==> config.mk <==
export PLATFORM = asap7
export DESIGN_NAME = mem_arb
export DESIGN_NICKNAME = d
export VERILOG_FILES = /design/src/rtl/mem_arb.sv
export SDC_FILE = /design/constraint.sdc
export NUM_CORES = 1
export LEC_CHECK = 0
export BUFFER_PORTS_ARGS = -buffer_cell BUFx2_ASAP7_75t_R
export CAP_MARGIN = 0
export CELL_PAD_IN_SITES_DETAIL_PLACEMENT = 1
export CELL_PAD_IN_SITES_GLOBAL_PLACEMENT = 1
export CORE_MARGIN = 2
export CORE_UTILIZATION = 40
export CORNER = WC
export CTS_BUF_LIST = BUFx8_ASAP7_75t_R
export CTS_CLUSTER_SIZE = 28
export DETAILED_ROUTE_END_ITERATION = 6
export PLACE_DENSITY = 0.88
export SYNTH_ARGS = -nofsm -noshare
export SYNTH_HDL_FRONTEND = slang
export SYNTH_SLANG_ARGS = --single-unit
export TNS_END_PERCENT = 20
==> constraint.sdc <==
# times in ps, capacitances in fF
create_clock -name clk -period 340 [get_ports clk]
set_input_delay 68 -clock clk [delete_from_list [all_inputs] [get_ports clk]]
set_output_delay 68 -clock clk [all_outputs]
set_load 5 [all_outputs]
==> src/rtl/mem_arb.sv <==
// Two-port memory arbiter: shares one memory bus between instruction-fetch and data ports.
// Latency: strobe at t, mem strobe at t+1, data and busy clear at t+3 with zero-wait memory.
// Backpressure: one pending request per port; strobes while pending are dropped, not queued.
// Optional: define MEM_ARB_RR_EN for round-robin arbitration (default is data-over-instruction).
module mem_arb #(
    parameter int ADDR_W = 32,
    parameter int DATA_W = 32
) (
    input  logic                  clk,
    input  logic                  rst,
    // instruction port
    input  logic [ADDR_W-1:0]     i_addr,
    input  logic                  i_rstrb,
    output logic [DATA_W-1:0]     i_rdata,
    output logic                  i_rbusy,
    // data port
    input  logic [ADDR_W-1:0]     d_addr,
    input  logic [DATA_W-1:0]     d_wdata,
    input  logic [DATA_W/8-1:0]   d_wmask,
    input  logic                  d_rstrb,
    input  logic                  d_wstrb,
    output logic [DATA_W-1:0]     d_rdata,
    output logic                  d_rbusy,
    output logic                  d_wbusy,
    // memory bus
    output logic [ADDR_W-1:0]     mem_addr,
    output logic [DATA_W-1:0]     mem_wdata,
    output logic [DATA_W/8-1:0]   mem_wmask,
    output logic                  mem_rstrb,
    output logic                  mem_wstrb,
    input  logic [DATA_W-1:0]     mem_rdata,
    input  logic                  mem_rbusy,
    input  logic                  mem_wbusy
);

    localparam int MASK_W = DATA_W / 8;

    typedef enum logic [1:0] {
        IDLE    = 2'd0,
        GRANT_I = 2'd1,
        GRANT_D = 2'd2
    } state_t;

    state_t              state_q;

    // Per-port pending registers.
    logic                i_vld_q;
    logic [ADDR_W-1:0]   i_addr_q;
    logic                d_vld_q;
    logic                d_wr_q;
    logic [ADDR_W-1:0]   d_addr_q;
    logic [DATA_W-1:0]   d_wdata_q;
    logic [MASK_W-1:0]   d_wmask_q;

    // Last issued request, held on the bus outside the issue cycle.
    logic [ADDR_W-1:0]   mem_addr_q;
    logic [DATA_W-1:0]   mem_wdata_q;
    logic [MASK_W-1:0]   mem_wmask_q;

    logic [DATA_W-1:0]   i_rdata_q;
    logic [DATA_W-1:0]   d_rdata_q;

    // Set for the cycle after a completion: the FSM is back in IDLE but the
    // next grant waits one cycle so a finished access never overlaps the next issue.
    logic                turn_q;

`ifdef MEM_ARB_RR_EN
    // 1 = data port received the most recent grant.
    logic                last_d_q;
`endif

    logic                pick_d;
    logic                issue;
    logic                win_wr;
    logic [ADDR_W-1:0]   win_addr;
    logic [DATA_W-1:0]   win_wdata;
    logic [MASK_W-1:0]   win_wmask;
    logic                i_done;
    logic                d_done;
    logic                i_cap;
    logic                d_cap;

    // Arbitration and issue decision, all from registered state.
    always_comb begin
`ifdef MEM_ARB_RR_EN
        pick_d    = d_vld_q && (!i_vld_q || !last_d_q);
`else
        pick_d    = d_vld_q;
`endif
        issue     = !rst && (state_q == IDLE) && !turn_q && (i_vld_q || d_vld_q);
        win_wr    = pick_d && d_wr_q;
        win_addr  = pick_d ? d_addr_q  : i_addr_q;
        win_wdata = pick_d ? d_wdata_q : '0;
        win_wmask = pick_d ? d_wmask_q : '0;
    end

    // Completion and capture qualifiers.
    always_comb begin
        i_done = (state_q == GRANT_I) && !mem_rbusy;
        d_done = (state_q == GRANT_D) && (d_wr_q ? !mem_wbusy : !mem_rbusy);
        i_cap  = !i_vld_q && i_rstrb;
        d_cap  = !d_vld_q && (d_rstrb || d_wstrb);
    end

    // Pending-request capture: a port accepts a new strobe only when idle.
    always_ff @(posedge clk) begin
        if (rst) begin
            i_addr_q  <= '0;
            d_addr_q  <= '0;
            d_wr_q    <= 1'b0;
            d_wdata_q <= '0;
            d_wmask_q <= '0;
        end else begin
            if (i_cap) begin
                i_addr_q <= i_addr;
            end
            if (d_cap) begin
                // A write wins over a simultaneous read; the read is dropped.
                d_addr_q  <= d_addr;
                d_wr_q    <= d_wstrb;
                d_wdata_q <= d_wstrb ? d_wdata : '0;
                d_wmask_q <= d_wstrb ? d_wmask : '0;
            end
        end
    end

    // Grant FSM: issues from IDLE, waits for memory, returns data and frees the port.
    always_ff @(posedge clk) begin
        if (rst) begin
            state_q     <= IDLE;
            i_vld_q     <= 1'b0;
            d_vld_q     <= 1'b0;
            turn_q      <= 1'b0;
            mem_addr_q  <= '0;
            mem_wdata_q <= '0;
            mem_wmask_q <= '0;
            i_rdata_q   <= '0;
            d_rdata_q   <= '0;
        end else begin
            turn_q <= i_done || d_done;
            if (i_cap) begin
                i_vld_q <= 1'b1;
            end
            if (d_cap) begin
                d_vld_q <= 1'b1;
            end
            case (state_q)
                IDLE: begin
                    if (issue) begin
                        mem_addr_q  <= win_addr;
                        mem_wdata_q <= win_wdata;
                        mem_wmask_q <= win_wmask;
                        state_q     <= pick_d ? GRANT_D : GRANT_I;
                    end
                end
                GRANT_I: begin
                    if (i_done) begin
                        i_rdata_q <= mem_rdata;
                        i_vld_q   <= 1'b0;
                        state_q   <= IDLE;
                    end
                end
                GRANT_D: begin
                    if (d_done) begin
                        if (!d_wr_q) begin
                            d_rdata_q <= mem_rdata;
                        end
                        d_vld_q <= 1'b0;
                        state_q <= IDLE;
                    end
                end
                default: begin
                    state_q <= IDLE;
                end
            endcase
        end
    end

`ifdef MEM_ARB_RR_EN
    // Remember which port was granted last so the other wins the next tie.
    always_ff @(posedge clk) begin
        if (rst) begin
            last_d_q <= 1'b0;
        end else if (issue) begin
            last_d_q <= pick_d;
        end
    end
`endif

    // Output drive: the bus follows the winner in the issue cycle and holds it afterwards.
    always_comb begin
        mem_rstrb = issue && !win_wr;
        mem_wstrb = issue && win_wr;
        mem_addr  = issue ? win_addr  : mem_addr_q;
        mem_wdata = issue ? win_wdata : mem_wdata_q;
        mem_wmask = issue ? win_wmask : mem_wmask_q;
        i_rdata   = i_rdata_q;
        d_rdata   = d_rdata_q;
        i_rbusy   = i_vld_q;
        d_rbusy   = d_vld_q && !d_wr_q;
        d_wbusy   = d_vld_q && d_wr_q;
    end

endmodule

==> impl_results.md, run 1 <==
* P_int at roughly 1.2 mW
* Place WS at -107 ps
* Status: complete, but fails checks
* Async SR Flop Fraction at 0%
* Slew Viols, Final at 0
* Critical Path, Cell by Cell: AOI21x1 > NAND2x2 > BUFx6f > OR2x2 > OAI21x1 > BUFx2
* Share of the synthesized area in the top cell type at between 40% and 50%
* Max-cap check violation count at 0
* Slew @ Worst Pin at 273 ps
* Worst vdd ir at 3.17 mV
* CTS tree: built
* Fmax at about 1800 MHz
* Top post-synthesis cells by area: DFFHQNx1, OA211x2, NAND2x1
* Count leader, synth: DFFHQNx1
* Critical Path Max Stage Delay at 119 ps
* Via count at around 12000
* Mean post-synth cell area at 0.128 µm²
* Die ar. at 594 µm²
* Most instantiated cells after synthesis: DFFHQNx1, BUFx2, NAND2x1
* DR WL/cell at 2.68 µm
* HP Class: primary input to flip-flop
* Design Power at roughly 1.7 mW
* Distinct cells, synth at 24
* Grt M3 use at 19.2%
* Fin. Hold Viols at 0
* Synth area leader: DFFHQNx1
* Placed Area at 183 µm²
* GR M4 Demand/Resource at 5.01%
* RSZ-0062 raised after global routing: true
* Psw at 0.482 mW
* Core area at 406 µm²
* Initial Util at between 40% and 50%
* Worst path top cell family by delay: flip-flops
* I/O pin total at ~280
* Clk sinks at 238
* Filler cell count at roughly 2700
* Share of cells above drive strength 1 at between 50% and 60%
* Final core occ at 49.7%
* Worst Setup Start Kind: flip-flop
* CP required at 272 ps
* FP Rows at 74
* CP max stage cell: DFFHQNx3
* Minimum clock period after layout at 555 ps
* Setup TNS at -21628 ps
* GRT busiest layer: M3
* Clk buf depth at 3
* Seq/Total Area, Yosys at 41.8%
* Die Wd at 24.4 µm
* Logic pwr share at approximately a quarter
* Largest net degree at the start of global routing at 71
* Die Ht at 24.4 µm
* Failing checks: negative setup slack
* Post-synthesis instance total at 1300
* Clock transition at path regs at 20 ps
* Drt pass-1 iters at 4
* Final Cycle Share at 163%
* CTS root buffer: BUFx8
* Final setup margin at -215 ps
* Post-Syn Nets at between 1000 and 1500
* Sw Ratio at 28.5%
* Worst-Skew Late Latency at around 120 ps
* Max FO, Critical Path at 20
* Global-route wire length before repair at 7030 µm
* Final WL at 4740 µm
* WS Path Type: flip-flop to output pin
* Fin Clk Skew at between 7 and 8 ps
* # diodes at 0
* Final nets at ~1700
* DPL Wire Length at 3210 µm
* CP arrival at around 490 ps
* Drt initial violations at 273
* Synth-to-layout area growth at 21.3%
* Synthesized area at 166 µm²
* M2 Use GR at 17.9%
* H-Tree Depth at 1
* Drt drc at 0
* Via density at 6.98
* CP bufs+invs at 2
* Prevailing post-synth register cell: DFFHQNx1
* Ys Warns at 1
* Crit end category: output pin
* Post-synthesis register bit count at 238
* PwrDens at 8390 nW/µm²
* Final ANT Viol Nets at 0
* Overall Global Routing Usage at 9.32%
* Slew headroom at 14.7%
* Vias in the first global route at 12200
* GPL Wtd Cong at 0.579
* P_leak at 2910 nW
* Final setup viols at roughly 330
* CTS buffer count at 31
* Clk pwr share at 31.3%
* Final Cell Area at 201 µm²
* Grt ovf at 0
* I/O Buffers at 275
* Flop pwr share at 44.6%
layout by cell type (no fill, tap or decap), drive strengths merged:
cell type	synthesis	routed
NOR2	3	3
INV	107	124
AO33	1	1
AOI21	2	2
OR3	106	106
AND3	39	39
AO21	69	69
DFFHQN	238	238
AND2	72	73
OAI21	69	69
BUF	228	532
AND5	1	1
OR4	1	1
NAND2	200	200
OA21	1	1
OR2	32	32
OA211	131	131
through the flow:
stage	instances	hold slack, ps
after CTS	1766	7.05
after global placement	1610	95.5
final	1770	14.1
after global routing	1770	7.63
after detailed placement	1610	97.1
after floorplan	1300	93.9
final timing paths:
check                  from        endpoint  slack (ps)  depth (start not counted)
max reg2reg         d_vld_q     d_addr_q[9]         -65                          7
max                 d_vld_q    mem_addr[20]        -215                          6
min               mem_wbusy      state_q[1]          14                          4
min reg2reg  mem_addr_q[31]  mem_addr_q[31]          99                          2
power groups by stage:
| stage | clock, mW | sequential, mW | combinational, mW |
|---|---|---|---|
| global route | 0.559 | 0.755 | 0.426 |
| floorplan | 0 | 0.768 | 0.307 |
| CTS | 0.532 | 0.752 | 0.402 |
| global placement | 0 | 0.771 | 0.363 |
| finish | 0.528 | 0.753 | 0.408 |
| detailed placement | 0 | 0.772 | 0.368 |
state kept, by name (all words and copies together) (netlist names), 2 cells and up:
signal       flops
i_rdata         32
d_wmask_q        4
d_addr_q        32
d_wdata_q       32
i_addr_q        32
d_rdata         32
mem_wdata_q     32
mem_wmask_q      4
mem_addr_q      32
state_q          2
tightest hold or removal path: cells and delay by family:
family	cells	cell delay, ps
buffers and inverters	2	33
AO/OA/AOI/OAI	2	54
cells by family (layout without fill, tap and decap cells):
logic type / count (synthesis) / in the layout / share of synthesized area (%)
AOI/OAI and AO/OA: 273 / 273 / 18.0
buffers and inverters: 335 / 656 / 14.1
DFF: 238 / 238 / 41.8
and+or+nand+nor: 454 / 455 / 26.2
area by class of cell:
class,count,area (µm²),area share [%]
well taps,148,4.32,2.14
inverters,107,4.80,2.38
clock buffers,36,6.30,3.13
repair buffers,496,42.1,20.9
clock inverters,17,0.889,0.441
multi-input cells,728,73.7,36.6
flip-flops and latches,238,69.4,34.5
per-layer routing:
| layer | up-vias | wire length [µm] |
|---|---|---|
| M1 | 4745 | - |
| M2 | 6717 | 1610 |
| M3 | 681 | 2260 |
| M4 | 203 | 591 |
| M5 | 6 | 281 |
| M6 | 0 | 3 |
| M7 | - | 0 |
timing repair:
action | CTS | global route
hold endpoints to repair | 129 | 0
setup buffers | 5 | 4
setup endpoints to repair | 337 | 339
hold buffers | 97 | 0
pin swaps | 67 | 37
gates resized for setup | 73 | 63
cloned | 1 | 0
Power figures use the tool's default switching activity.
==> run 2: changes to the inputs <==
--- a/config.mk
+++ b/config.mk
@@ -5,6 +5,7 @@
 export SDC_FILE = /design/constraint.sdc
 export NUM_CORES = 1
 export LEC_CHECK = 0
+export ABC_AREA = 1
 export BUFFER_PORTS_ARGS = -buffer_cell BUFx2_ASAP7_75t_R
 export CAP_MARGIN = 0
 export CELL_PAD_IN_SITES_DETAIL_PLACEMENT = 1
@@ -15,7 +16,7 @@
 export CTS_BUF_LIST = BUFx8_ASAP7_75t_R
 export CTS_CLUSTER_SIZE = 28
 export DETAILED_ROUTE_END_ITERATION = 6
-export PLACE_DENSITY = 0.88
+export PLACE_DENSITY = 0.87
 export SYNTH_ARGS = -nofsm -noshare
 export SYNTH_HDL_FRONTEND = slang
 export SYNTH_SLANG_ARGS = --single-unit
==> run 2 against run 1 <==
Net effect:
- the flow still finishes with violations (negative setup slack)
- fmax grew 2.7%
- synthesized area grew 3.6%
- largest power group unchanged
- first-iteration DRC count decreased by 44%
- global-route usage is 0.87 points higher
- clock skew about the same
- sequential power shrank 2.8%
- critical endpoint is now mem_wdata[14]
- critical path type unchanged
- sequential share of layout area is 4.8 points lower
==> impl_results.md, run 2 <==
* Overall Global Routing Usage at 10.2% (was 9.32%)
* Fmax at 1850 MHz (was 1800 MHz)
* Synthesized area at 172 µm² (was 166 µm²)
* Setup TNS at -17911 ps (was -21628 ps)
* Crit end category: output pin (unchanged)
* P_leak at 3350 nW (was 2910 nW)
* Simple logic cell fraction of the synthesized area at 20.4% (was 26.2%)
* Via count at 13700 (was 12400)
* Final setup margin at -201 ps (was -215 ps)
* Synth area leader: DFFHQNx1 (unchanged)
* Worst Setup Start Kind: flip-flop (unchanged)
* Share of the synthesized area in the top cell type at 40.3% (was 41.8%)
* Sw Ratio at 29.5% (was 28.5%)
* H-Tree Depth at 2 (was 1)
* Drt drc at 0 (unchanged)
* CP bufs+invs at 3 (was 2)
* Initial Util at 40.6% (was 41.0%)
* Failing checks: negative setup slack (unchanged)
* Final nets at 2027 (was 1741)
* CTS tree: built (unchanged)
* RSZ-0062 raised after global routing: true (unchanged)
* Flop pwr share at 40.8% (was 44.6%)
* DPL Wire Length at 3490 µm (was 3210 µm)
* Final WL at 5290 µm (was 4740 µm)
* Drt pass-1 iters at 4 (unchanged)
* Share of cells above drive strength 1 at 46.7% (was 51.3%)
* FF+latch area at 69.4 µm² (unchanged)
* Ys Warns at 1 (unchanged)
* Final ANT Viol Nets at 0 (unchanged)
* Filler cell count at 2960 (was 2693)
* Drt initial violations at 153 (was 273)
* Post-synthesis register bit count at 238 (unchanged)
* HP Class: primary input to flip-flop (unchanged)
* Max-cap check violation count at 0 (unchanged)
* Slew headroom at 29.9% (was 14.7%)
* Global-route wire length before repair at 7950 µm (was 7030 µm)
* Fin. Hold Viols at 0 (unchanged)
* CP required at 272 ps (about the same)
* Xor/xnor cell area share of the yosys netlist at 0% (unchanged)
* Most frequent cells in the layout: BUFx2, DFFHQNx1, INVx1, AOI21x1, NOR2x1 (was BUFx2, DFFHQNx1, NAND2x1, OA211x2, INVx1)
* Worst path top cell family by delay: buffers and inverters (was flip-flops)
* Most common cell after layout, fill and taps aside: BUFx2 (unchanged)
* I/O pin total at 276 (unchanged)
* Largest family of logic cells by synthesized area: compound AO/OA/AOI/OAI gates (was simple AND/OR/NAND/NOR gates)
* PwrDens at 7660 nW/µm² (was 8390 nW/µm²)
* Post-synthesis instance total at 1344 (was 1300)
* Design Power at 1.79 mW (was 1.69 mW)
* Vias in the first global route at 14100 (was 12200)
* Slew @ Worst Pin at 224 ps (was 273 ps)
* Psw at 0.529 mW (was 0.482 mW)
* CTS root buffer: BUFx8 (unchanged)
* Grt ovf at 0 (unchanged)
* Top post-synthesis cells by area: DFFHQNx1, AOI21x1, NOR2x1 (was DFFHQNx1, OA211x2, NAND2x1)
* Final setup viols at 212 (was 333)
* # diodes at 0 (unchanged)
* P_int at 1.26 mW (was 1.20 mW)
* Synth-to-layout area growth at 36.1% (was 21.3%)
* Post-synthesis compound-gate area fraction at 28.8% (was 18.0%)
* Max FO, Critical Path at 37 (was 20)
* Clk pwr share at 34.0% (was 31.3%)
* CP max stage cell: DFFHQNx3 (unchanged)
* Prevailing post-synth register cell: DFFHQNx1 (unchanged)
* Largest net degree at the start of global routing at 66 (was 71)
* Most instantiated cells after synthesis: DFFHQNx1, INVx1, AOI21x1 (was DFFHQNx1, BUFx2, NAND2x1)
* Clk buf depth at 3 (unchanged)
* Mean post-synth cell area at 0.128 µm² (about the same)
* Clk sinks at 238 (unchanged)
* Seq/Total Area, Yosys at 40.3% (was 41.8%)
* Hold WS at 11.8 ps (was 14.1 ps)
* Worst-Skew Late Latency at 115 ps (was 124 ps)
* FP Rows at 76 (was 74)
* Clock transition at path regs at 21 ps (was 20 ps)
* Area of the multi-input gates at 88.3 µm² (was 73.7 µm²)
* Minimum clock period after layout at 541 ps (was 555 ps)
* Slew Viols, Final at 0 (unchanged)
* GPL Wtd Cong at 0.553 (was 0.579)
* Count leader, synth: DFFHQNx1 (unchanged)
* Final Cycle Share at 159% (was 163%)
* Async SR Flop Fraction at 0% (unchanged)
* DR WL/cell at 2.57 µm (was 2.68 µm)
* Post-Syn Nets at 1483 (was 1439)
* Critical Path Max Stage Delay at 115 ps (was 119 ps)
* Die Wd at 24.7 µm (was 24.4 µm)
* Via density at 6.67 (was 6.98)
* Distinct cells, synth at 24 (unchanged)
* CP arrival at 473 ps (was 487 ps)
* I/O Buffers at 275 (unchanged)
* Core area at 424 µm² (was 406 µm²)
* Critical Path, Cell by Cell: BUFx10 > BUFx10 > NOR2x1 > NAND2x2 > NAND2x2 > BUFx2 (was AOI21x1 > NAND2x2 > BUFx6f > OR2x2 > OAI21x1 > BUFx2)
* WS Path Type: flip-flop to output pin (unchanged)
* Placed Area at 206 µm² (was 183 µm²)
* Status: complete, but fails checks (unchanged)
* Die Ht at 24.7 µm (was 24.4 µm)
* CTS buffer count at 34 (was 31)
* Fin Clk Skew at 7.53 ps (was 7.49 ps)
* Logic pwr share at 25.2% (was 24.2%)
* Post-synthesis adder-cell area fraction at 0% (unchanged)
* Die ar. at 612 µm² (was 594 µm²)
* Final Cell Area at 234 µm² (was 201 µm²)
* Worst vdd ir at 3.67 mV (was 3.17 mV)
==> run 2: changes by cell type in the layout (fill, tap and decap cells not counted), moves of 39 or more <==
cell,before,now
OR3x1,106,33
AOI21x1,2,201
OA211x2,131,0
NOR2x1,3,138
NAND2x2,48,121
BUFx2,348,405
OA21x2,1,67
NAND2x1,152,24
INVx1,112,211
BUFx6f,22,61
==> run 2: tightest hold or removal path, delay by kind of cell <==
family          cells  cell delay, ps
simple gates        1              13
compound gates      1              14
buf+inv             2              51
==> run 2: power groups by stage <==
stage / registers, mW / clock network [mW] / logic, mW
6_report: 0.732 / 0.611 / 0.452
5_1_grt: 0.734 / 0.640 / 0.471
4_1_cts: 0.731 / 0.613 / 0.443
3_5_place_dp: 0.752 / 0 / 0.386
3_3_place_gp: 0.751 / 0 / 0.382
2_1_floorplan: 0.749 / 0 / 0.289
==> run 2: area by class of cell <==
cell class	count	share of cell area, %
multi-input cells	798	37.7
flip-flops and latches	238	29.6
repair buffers	607	23.1
inverters	209	3.98
clock buffers	46	3.44
well taps	152	1.89
clock inverters	11	0.243
==> run 2: final timing paths <==
check / startpoint / endpoint / slack (ps) / depth (start not counted)
worst max-delay path: d_vld_q / mem_wdata[14] / -201 / 6
worst min-delay path: d_wmask[2] / d_wmask_q[2] / 12 / 4
worst min register to register: i_rdata[31] / i_rdata[31] / 81 / 1
worst max register to register: d_vld_q / d_wdata_q[0] / -67 / 6
==> run 2: logic make-up after synthesis <==
group	after synthesis
AOI/OAI and AO/OA	440
and+or+nand+nor	358
buffers and inverters	308
DFF	238
==> run 2: stage by stage <==
step / setup WS (ps) / std cells / utilization (%)
floorplan: -92.5 / 1344 / -
global placement: -101 / 1847 / 48.7
detailed placement: -102 / 1847 / 48.7
CTS: -206 / 2052 / 54.5
global route: -221 / 2061 / 55.2
finish: -201 / 2061 / 55.2
==> run 2: timing repair <==
action	4_1_cts	5_1_grt
pin swaps	53	39
hold buffers	133	0
endpoints found under the hold margin	133	0
cloned	2	0
endpoints found under the setup margin	284	336
resized for setup	175	105
setup buffers	13	9
==> run 2: metal layers <==
metal	vias to the layer above	routed length, µm	global-route usage (%)	share of wire [%]
M1	5342	-	-	-
M2	7479	1740	18.9	33
M3	698	2720	22.2	51
M4	223	552	4.67	10
M5	2	280	3.66	5.3
M6	2	0	0	0
M7	-	0	0	0
